**src/rtl/speed2phase.sv**
```systemverilog
// Speed-to-phase synthesizer: Q5.10 speed * GAIN -> wrapped Q2.16 phase stream, 2^N samples per load.
// Latency: load->RUN 18 cycles, sample->phase/ready 1 cycle; no backpressure, samples outside RUN are dropped.
module speed2phase #(
  parameter int          N    = 6,
  parameter logic [15:0] GAIN = 16'h0100,
  parameter int          PI   = 205887
) (
  input  logic        clock,
  input  logic        reset,
  input  logic        load,
  input  logic [15:0] speed,
  input  logic        sample,
  output logic [18:0] phase,
  output logic        ready,
  output logic        busy,
  output logic        done
);

  typedef enum logic [1:0] {IDLE, MULT, SCALE, RUN} state_t;

  localparam logic signed [19:0] PI20     = 20'(PI);
  localparam logic signed [19:0] TWO_PI20 = 20'(2 * PI);
  localparam logic signed [32:0] DMAX     = 33'(PI - 1);
  localparam logic [N:0]         BURST    = {1'b1, {N{1'b0}}};

  state_t state, state_nx;

  logic               sign_q, sign_nx;
  logic [16:0]        mag_q, mag_nx;
  logic [31:0]        prod_q, prod_nx;
  logic [3:0]         cnt_q, cnt_nx;
  logic [N:0]         scnt_q, scnt_nx;
  logic signed [18:0] delta_q, delta_nx;
  logic signed [18:0] acc_q, acc_nx;
  logic [18:0]        phase_nx;
  logic               ready_nx, done_nx, busy_nx;

  logic signed [32:0] sprod, shifted;
  logic signed [19:0] sum, wrapped;

  always_ff @(posedge clock) begin
    if (reset) begin
      state   <= IDLE;
      sign_q  <= 1'b0;
      mag_q   <= '0;
      prod_q  <= '0;
      cnt_q   <= '0;
      scnt_q  <= '0;
      delta_q <= '0;
      acc_q   <= '0;
      phase   <= '0;
      ready   <= 1'b0;
      busy    <= 1'b0;
      done    <= 1'b0;
    end else begin
      state   <= state_nx;
      sign_q  <= sign_nx;
      mag_q   <= mag_nx;
      prod_q  <= prod_nx;
      cnt_q   <= cnt_nx;
      scnt_q  <= scnt_nx;
      delta_q <= delta_nx;
      acc_q   <= acc_nx;
      phase   <= phase_nx;
      ready   <= ready_nx;
      busy    <= busy_nx;
      done    <= done_nx;
    end
  end

  always_comb begin
    state_nx = state;
    sign_nx  = sign_q;
    mag_nx   = mag_q;
    prod_nx  = prod_q;
    cnt_nx   = cnt_q;
    scnt_nx  = scnt_q;
    delta_nx = delta_q;
    acc_nx   = acc_q;
    phase_nx = phase;
    ready_nx = 1'b0;
    done_nx  = 1'b0;
    sprod    = '0;
    shifted  = '0;
    sum      = '0;
    wrapped  = '0;

    case (state)
      IDLE: begin
        if (load) begin
          sign_nx  = speed[15];
          // Sign-extend then negate so -32768 yields a magnitude of 32768.
          mag_nx   = speed[15] ? (17'd0 - {speed[15], speed}) : {1'b0, speed};
          prod_nx  = '0;
          cnt_nx   = '0;
          state_nx = MULT;
        end
      end

      MULT: begin
        if (GAIN[cnt_q]) prod_nx = prod_q + (32'(mag_q) << cnt_q);
        cnt_nx = cnt_q + 4'd1;
        if (cnt_q == 4'd15) state_nx = SCALE;
      end

      SCALE: begin
        sprod   = sign_q ? -$signed({1'b0, prod_q}) : $signed({1'b0, prod_q});
        shifted = sprod >>> 2;
        if (shifted > DMAX)       delta_nx = 19'(DMAX);
        else if (shifted < -DMAX) delta_nx = 19'(-DMAX);
        else                      delta_nx = 19'(shifted);
        acc_nx   = '0;
        scnt_nx  = '0;
        state_nx = RUN;
      end

      RUN: begin
        if (scnt_q == BURST) begin
          done_nx  = 1'b1;
          state_nx = IDLE;
        end else if (sample) begin
          sum = 20'(acc_q) + 20'(delta_q);
          if (sum >= PI20)       wrapped = sum - TWO_PI20;
          else if (sum < -PI20)  wrapped = sum + TWO_PI20;
          else                   wrapped = sum;
          acc_nx   = 19'(wrapped);
          phase_nx = 19'(wrapped);
          ready_nx = 1'b1;
          scnt_nx  = scnt_q + 1'b1;
        end
      end

      default: state_nx = IDLE;
    endcase

    busy_nx = (state_nx != IDLE);
  end

endmodule

```
**config.mk**
```make
export PLATFORM = asap7
export DESIGN_NAME = speed2phase
export DESIGN_NICKNAME = d
export VERILOG_FILES = /design/src/rtl/speed2phase.sv
export SDC_FILE = /design/constraint.sdc
export NUM_CORES = 1
export LEC_CHECK = 0
export BUFFER_PORTS_ARGS = -buffer_cell BUFx2_ASAP7_75t_R
export CORE_ASPECT_RATIO = 1.2
export CORE_UTILIZATION = 60
export CORNER = WC
export DETAILED_ROUTE_END_ITERATION = 6
export GPL_TIMING_DRIVEN = 0
export PLACE_DENSITY = 0.83
export SYNTH_ARGS = -nofsm -noshare
export SYNTH_HDL_FRONTEND = slang
export SYNTH_SLANG_ARGS = --single-unit
export TNS_END_PERCENT = 30
```
**constraint.sdc**
```tcl
# times in ps, capacitances in fF
create_clock -name clock -period 956 [get_ports clock]
set_input_delay 143.4 -clock clock [delete_from_list [all_inputs] [get_ports clock]]
set_output_delay 143.4 -clock clock [all_outputs]
set_load 1 [all_outputs]
```
== Word level (Yosys, flattened, before mapping) ==
Memories as Yosys holds them, arrays and structs flattened. A register that Yosys moved wholly into a read port is not among the register bits.
Index checks and enable logic that the tools add are counted.
Operators by class
  shift-type cells: 1
  reductions and logical operators: 11
  equality and inequality tests: 9
  add/subtract/negate cells: 8
  bitwise gates (word level): 2
  multiplexer cells: 26
  magnitude comparators: 5
Operator list (count)
  $mux W19: 6
  $mux W32: 2
  $pmux W32 S2: 1
  $pmux W19 S2: 1
  $mux W33: 1
  $neg A32 Y33: 1
  $add A32 B32 Y32: 1
  $shl A17 B4 Y32: 1
  $gt A31 B19 Y1 const B: 1
  $lt A31 B19 Y1 const B: 1
  $add A19 B19 Y20: 1
  $ge A20 B19 Y1 const B: 1
  $lt A20 B19 Y1 const B: 1
  $add A19 B18 Y19 const B: 1
  $sub A19 B18 Y19 const B: 1
  $mux W17: 1
  $sub A1 B16 Y17 const A: 1
  $mux W7: 2
  $pmux W7 S2: 1
  $mux W4: 3
  $reduce_and A3 Y1: 3
  $ne A2 B2 Y1 const B: 4
  $pmux W2 S4: 1
  $pmux W4 S2: 1
  15 further kinds: 24
Storage, ports and cells
  output and inout bits: 22
  ROM bits: 16
  memories kept: 1
  logic and storage cells: 75
  input bits: 20
  bits in registers: 123
Memory list
  (name not given): depth 16, bits a word 1, rd ports 1, clocked after memory_dff 1, wr ports 0, RTL line 101  | if (GAIN[cnt_q]) prod_nx = prod_q + (32'(mag_q) << cnt_q);

== Depth between registers and ports, before layout ==
Gate-level depths: netlist of run 1.
  word-level depth: 7
  mapped depth: 17
  depth with buffers taken out: 16

== Least setup slack after synthesis of run 1 ==
Ideal clock, no wire load.
  path kind: register -> register
  start: register cnt_q[0]
  end: register prod_q[23]
  stages on the path, launching flop included: 17
  setup time: 29.9 ps
  required time: 926.1 ps
  clock period less this slack: 849.6 ps
  slack: 106.4 ps
  buffers on the path: 2
  arrival: 819.7 ps
  cells stage by stage: DFFHQNx1 BUFx2 BUFx2 AND3x1 AND3x1 FAx1 INVx1 FAx1 MAJx2 MAJx2 OAI21x1 AO21x1 AND3x1 OA211x2 NOR3x1 OR5x1 NAND3x1
On the way
  longest elaborated chain between the ends: 4
Ends and longest elaborated chain
  from (decl): RTL line 31  | logic [3:0] cnt_q, cnt_nx;
  from (signal assigned): RTL line 60  | cnt_q <= cnt_nx;
  $shl A17 B4 Y32: RTL line 101
  $add A32 B32 Y32: RTL line 101
  $mux W32: RTL line 101
  $pmux W32 S2: RTL line 88  | case (state)
  to (signal assigned): RTL line 59  | prod_q <= prod_nx;
  to (decl): RTL line 30  | logic [31:0] prod_q, prod_nx;
No other way between the ends. The select of a mux whose other input is x is not followed.
A chain may end at the register's enable or synchronous reset.

== Worst setup path in the final report of run 1 ==
  start: register cnt_q[1]
  end: register prod_q[28]
The elaborated chain is that of the path after synthesis.

==> out/results.txt, run 1 <==
Row count: 72
Sw frac: 25.02%
Hold Vio Cnt, Final: 0
TritonRoute pass-1 iters: 4
Dpl cell area: 200.2 µm²
Root Driver: BUFx4
Synth top area cells: DFFHQNx1 19%, XNOR2x2 7.9%, OA211x2 4.9%
Vias post-DR: 15000
Nets: 1688
Leakage: 3067 nW
Relative slew slack: 59.90%
Setup Crit Path Kind: register to register
DRC violations left: 0
Top Ports: 42
Syn_area_per_cell: 0.1206 µm²
Synth Instances: 1601
Tmin final: 934.8 ps
Setup-failing EPs final: 0
Max_cap viols: 0
Max-slew violations: 0
Sequential area share after synthesis: 18.58%
WL per Instance: 2.413 µm
Final HPWL DP: 3641 µm
Ys flop type: DFFHQNx1
Crit-path max cell delay: 90 ps
Initial Util: 60.89%
Sw power: 0.08646 mW
Core footprint: 317.0 µm²
Antenna viol nets, final: 0
Mapped Area: 193.0 µm²
Ys Warns: 1
Hold Path Class: register to register
PortBufs: 41
Clk pwr share: 45.8%
Die area: 397.7 µm²
Pwr/cell area: 1670 nW/µm²
Arrival time worst endpoint: 1033 ps
Worst path required time: 1054 ps
Area leader, netlist: DFFHQNx1
Area growth syn-to-layout: 7.176%
Layout cell share with drive strength beyond 1: 42.18%
Critical path startpoint category: register
Post-synthesis async set-or-reset flop share: 0%
Vias per Instance: 8.240
Worst skew pair latency: 128 ps
Top-area cell type share of the netlist area: 18.58%
Status: finished, final reports clean
P_int: 0.2560 mW
Clock slew at reported path FFs: 23 ps
All-Layer GR Usage: 13.28%
Max FO, Critical Path: 10
TritonCTS clock tree: built
Total Wirelength: 4391 µm
Syn_nets: 1625
Slew @ Worst Pin: 128.3 ps
Top-count cell post-synth: INVx1
Peak supply drop: 1454 µV
#FFs+latches synth: 123
Library cells used by synthesis: 49
Max Fclk: 1070 MHz
Final Instance Area: 206.9 µm²
Pin count of the biggest net entering global routing: 17
Final Cycle Share: 97.78%
Crit-path cells: BUFx2 > OA211x2 > AND2x2 > FAx1 > INVx1 > BUFx3 > NAND2x1 > AO221x1 > AND3x1 > AO221x1 > AO221x1 > AOI211x1 > OA211x2 > OR3x1 > OA21x2 > XNOR2x2 > OAI22x1
Overflow after GRT: 0
Critical Path Sink Type: register
Antenna diodes: 0
Iter 0 DRT Violations: 385
Die Span Y: 21.65 µm
H-tree levels: 4
Fin Clk Skew: 8.465 ps
Clk buf depth: 2
CTS buffer count: 17
First-pass GRT wire length: 6751 µm
Placed cells: 1786
Clk sink count: 123
Final Non-Filler Cells: 1820
Most frequent CP cell: AO221x1
DIE WIDTH: 18.37 µm
Synth top cells by count: 129 x INVx1, 123 x DFFHQNx1, 107 x AO21x1
RePlAce Congestion: 0.6684
Part of the power in combinational logic: 18.1%
Reg power frac: 36.0%
Fin util: 65.25%
CP max-delay cell: DFFHQNx1
Vias in the first global route: 13760
per-stage QoR:
| stage | total power [mW] | setup TNS, ps | setup WS, ps | hold WS, ps |
|---|---|---|---|---|
| final | 0.3455 | 0 | 21.21 | 77.03 |
| after global routing | 0.3526 | -3.019 | -3.019 | 73.26 |
| after CTS | 0.3451 | 0 | 8.936 | 72.91 |
| after detailed placement | 0.1902 | 0 | 16.58 | 77.10 |
| after global placement | 0.1895 | 0 | 20.33 | 76.66 |
| after floorplan | 0.1813 | 0 | 106.4 | 74.71 |
cells in the final DEF, fill, tap and decap left out, types with 5 or more instances in the layout:
master,count
AO22x1,6
BUFx6f,17
OA21x2,69
OR2x2,55
AOI21x1,42
AND3x1,60
NOR3x1,13
AO21x1,107
XNOR2x1,7
BUFx4f,5
OR5x1,5
BUFx10,19
AND5x1,13
AOI211x1,15
DFFHQNx1,123
OR4x1,28
AO32x1,22
AO211x2,19
OA22x2,7
XNOR2x2,95
AND4x1,32
OA211x2,81
MAJx2,28
AOI22x1,8
OR3x1,87
AO31x2,10
INVx1,129
XOR2x2,35
NAND2x1,94
AO221x1,10
NAND3x1,15
OA31x2,8
NOR2x1,69
OAI22x1,39
BUFx2,133
OAI21x1,39
AND2x2,88
metal layers:
layer | vias to the layer above | wire (µm) | global-route usage, %
M1 | 5827 | - | -
M6 | 0 | 2 | 0
M3 | 817 | 2606 | 33.79
M5 | 2 | 157 | 4.036
M2 | 8229 | 1294 | 22.73
M7 | - | 0 | 0
M4 | 121 | 330 | 2.711
registers in the layout (all words and copies together) (netlist names), 2 cells and up, named ones only:
register / flops
acc_q: 19
cnt_q: 4
delta_q: 19
mag_q: 16
phase: 19
prod_q: 32
scnt_q: 7
state: 2
power groups by stage:
stage / Combinational [mW] / Clock (mW) / Sequential, mW
after floorplan: 0.0530 / 0 / 0.128
after global placement: 0.0610 / 0 / 0.128
after detailed placement: 0.0617 / 0 / 0.129
after CTS: 0.0619 / 0.159 / 0.125
after global routing: 0.0647 / 0.163 / 0.125
final: 0.0627 / 0.158 / 0.125
worst paths after layout:
| kind | start | end | slack, ps | cells after the start |
|---|---|---|---|---|
| setup / recovery | cnt_q[1] | prod_q[28] | 21 | 17 |
| hold reg to reg | phase[12] | phase[12] | 77 | 1 |
| setup reg to reg | cnt_q[1] | prod_q[28] | 21 | 17 |
| hold / removal | phase[12] | phase[12] | 77 | 1 |
worst max-delay path, delay by kind of cell (launching register included):
kind | cells | cell delay [ps]
flops | 1 | 90
simple gates | 4 | 171
compound gates | 8 | 380
buf+inv | 3 | 150
xor+xnor | 1 | 42
fa+ha+maj | 1 | 66
cells by family (layout without fill, tap and decap cells):
family,after synthesis,in the layout,share of synthesized area (%)
simple gates,566,566,27.71
buf+inv,252,327,8.566
compound gates,491,491,31.38
flops,123,123,18.58
xor+xnor,137,137,11.44
fa+ha+maj,32,32,2.326
layout make-up:
class | count | area [µm²]
Inverter | 131 | 5.759
Fill cell | 1672 | 110.2
Multi-Input combinational cell | 1226 | 140.6
Clock buffer | 27 | 6.036
Timing Repair Buffer | 44 | 3.222
Clock inverter | 4 | 0.3353
Sequential cell | 123 | 35.87
Tap cell | 144 | 4.199
Buffer | 121 | 10.82
timing repair:
item	4_1_cts	5_1_grt
setup buffers	0	3
hold buffers	0	0
resized for setup	0	3
endpoints found under the setup margin	0	5
Power figures use the tool's default switching activity.
==> inputs of run 2 (changes only) <==
RECOVER_POWER = 25   (was unset)
==> out/results.txt, run 2 (synthesis gave the netlist of run 1 again) <==
Area growth syn-to-layout: 7.153%
Total Wirelength: 4392 µm
Setup-failing EPs final: 0
Worst Path Buf+Inv: 3
Hold EP: phase[12]
Crit-path cells: BUFx2 > OA211x2 > AND2x2 > FAx1 > INVx1 > BUFx3 > NAND2x1 > AO221x1 > AND3x1 > AO221x1 > AO221x1 > AOI211x1 > OA211x2 > OR3x1 > OA21x2 > XNOR2x2 > OAI22x1
Most common cell after layout, fill and taps aside: BUFx2
Final Cycle Share: 97.79%
Critical path startpoint category: register
Max Used Layer: M6
Most frequent cells in the layout: 134 x BUFx2, 129 x INVx1, 123 x DFFHQNx1
Core footprint: 317.0 µm²
Worst r2r path cells: 17
Row count: 72
Hold Path Class: register to register
Multi-input logic area: 140.6 µm²
DIE WIDTH: 18.37 µm
Worst path required time: 1054 ps
Worst skew pair latency: 128 ps
Clk buf depth: 2
CP max-delay cell: DFFHQNx1
Relative slew slack: 59.92%
Tmin final: 934.9 ps
Die area: 397.7 µm²
Antenna viol nets, final: 0
Max_cap viols: 0
CTS buffer count: 17
Leakage: 3066 nW
TritonCTS clock tree: built
Final HPWL DP: 3641 µm
Root Driver: BUFx4
Critical Path Sink Type: register
Reg-to-Reg Start: cnt_q[1]
Iter 0 DRT Violations: 385
FILL cells: 1671
Clk sink count: 123
Vias post-DR: 15010
M3 WL: 2608 µm
First-pass GRT wire length: 6751 µm
Register area: 35.87 µm²
CTS Hold Bufs: 0
Peak supply drop: 1454 µV
TritonRoute pass-1 iters: 4
Pin count of the biggest net entering global routing: 17
Arrival time worst endpoint: 1033 ps
Antenna diodes: 0
H-tree levels: 4
Delay-heaviest family, CP: compound AO/OA/AOI/OAI gates
M2 wire length: 1290 µm
Layout cell share with drive strength beyond 1: 42.18%
Nets: 1688
Die Span Y: 21.65 µm
Vias per Instance: 8.245
Status: finished, final reports clean
Initial Util: 60.89%
Final worst setup slack: 21.13 ps
PortBufs: 41
Overflow after GRT: 0
All-Layer GR Usage: 13.28%
Pre-CTS WS: 16.58 ps
Setup TNS: 0 ps
Worst hold path startpoint: phase[12]
WL per Instance: 2.413 µm
Crit-path max cell delay: 90 ps
Top Ports: 42
Slew @ Worst Pin: 128.3 ps
Cell count of the worst hold path: 1
Max FFs per register: 32
Setup Crit Path Kind: register to register
Clock slew at reported path FFs: 23 ps
Max FO, Critical Path: 10
Fin Clk Skew: 8.465 ps
Pwr/cell area: 1670 nW/µm²
Vias in the first global route: 13760
Most frequent CP cell: AO221x1
R2R Setup Slk: 21 ps
Biggest register: prod_q
DRC violations left: 0
Max Fclk: 1070 MHz
Critical R2R Capture: prod_q[28]
M4 Routed Length: 335 µm
Hold Vio Cnt, Final: 0
Fin util: 65.24%
RePlAce Congestion: 0.6684
Max-slew violations: 0
## run 2: how the worst max path moves through the flow
| stage | from | end | slack, ps | cells after the start |
|---|---|---|---|---|
| after floorplan | cnt_q[0] | prod_q[23] | 106 | 16 |
| after global placement | cnt_q[0] | prod_q[23] | 20 | 16 |
| after detailed placement | cnt_q[0] | prod_q[23] | 17 | 16 |
| after CTS | cnt_q[0] | prod_q[23] | 9 | 16 |
| after global routing | cnt_q[1] | prod_q[28] | -3 | 17 |
| final | cnt_q[1] | prod_q[28] | 21 | 17 |
## run 2: final cells by class
type                       instances  share of cell area, %
sequential                       123                  17.34
timing repair buffer              44                  1.558
multi-input combinational       1226                  68.00
tap                              144                  2.030
buffer                           121                  5.209
clock buffer                      27                  2.918
clock inverter                     4                 0.1621
inverter                         131                  2.784
## run 2: timing repair
| item | in CTS | in global routing |
|---|---|---|
| setup buffers | 0 | 3 |
| setup endpoints to repair | 0 | 5 |
| gates resized for setup | 0 | 3 |
## run 2: metrics by stage
stage	std cells	power, mW	hold WS, ps	cell area, µm²
floorplan	1601	0.1813	74.71	193.0
global placement	1786	0.1895	76.66	200.2
detailed placement	1786	0.1902	77.10	200.2
CTS	1817	0.3451	72.91	206.6
global route	1820	0.3525	73.26	206.8
finish	1820	0.3454	77.03	206.8
## run 2: layer usage
metal  vias up  track usage, %
M4         119           2.711
M2        8225           22.73
M7           -               0
M3         832           33.79
M6           0               0
M5           2           4.036
M1        5827               -
## run 2: power breakdown
part | leakage, nW | internal (mW) | total, mW | switching [mW]
combinational | 2620 | 0.0274 | 0.0626 | 0.0326
clock | 132 | 0.106 | 0.158 | 0.0521
sequential | 314 | 0.122 | 0.124 | 0.00170
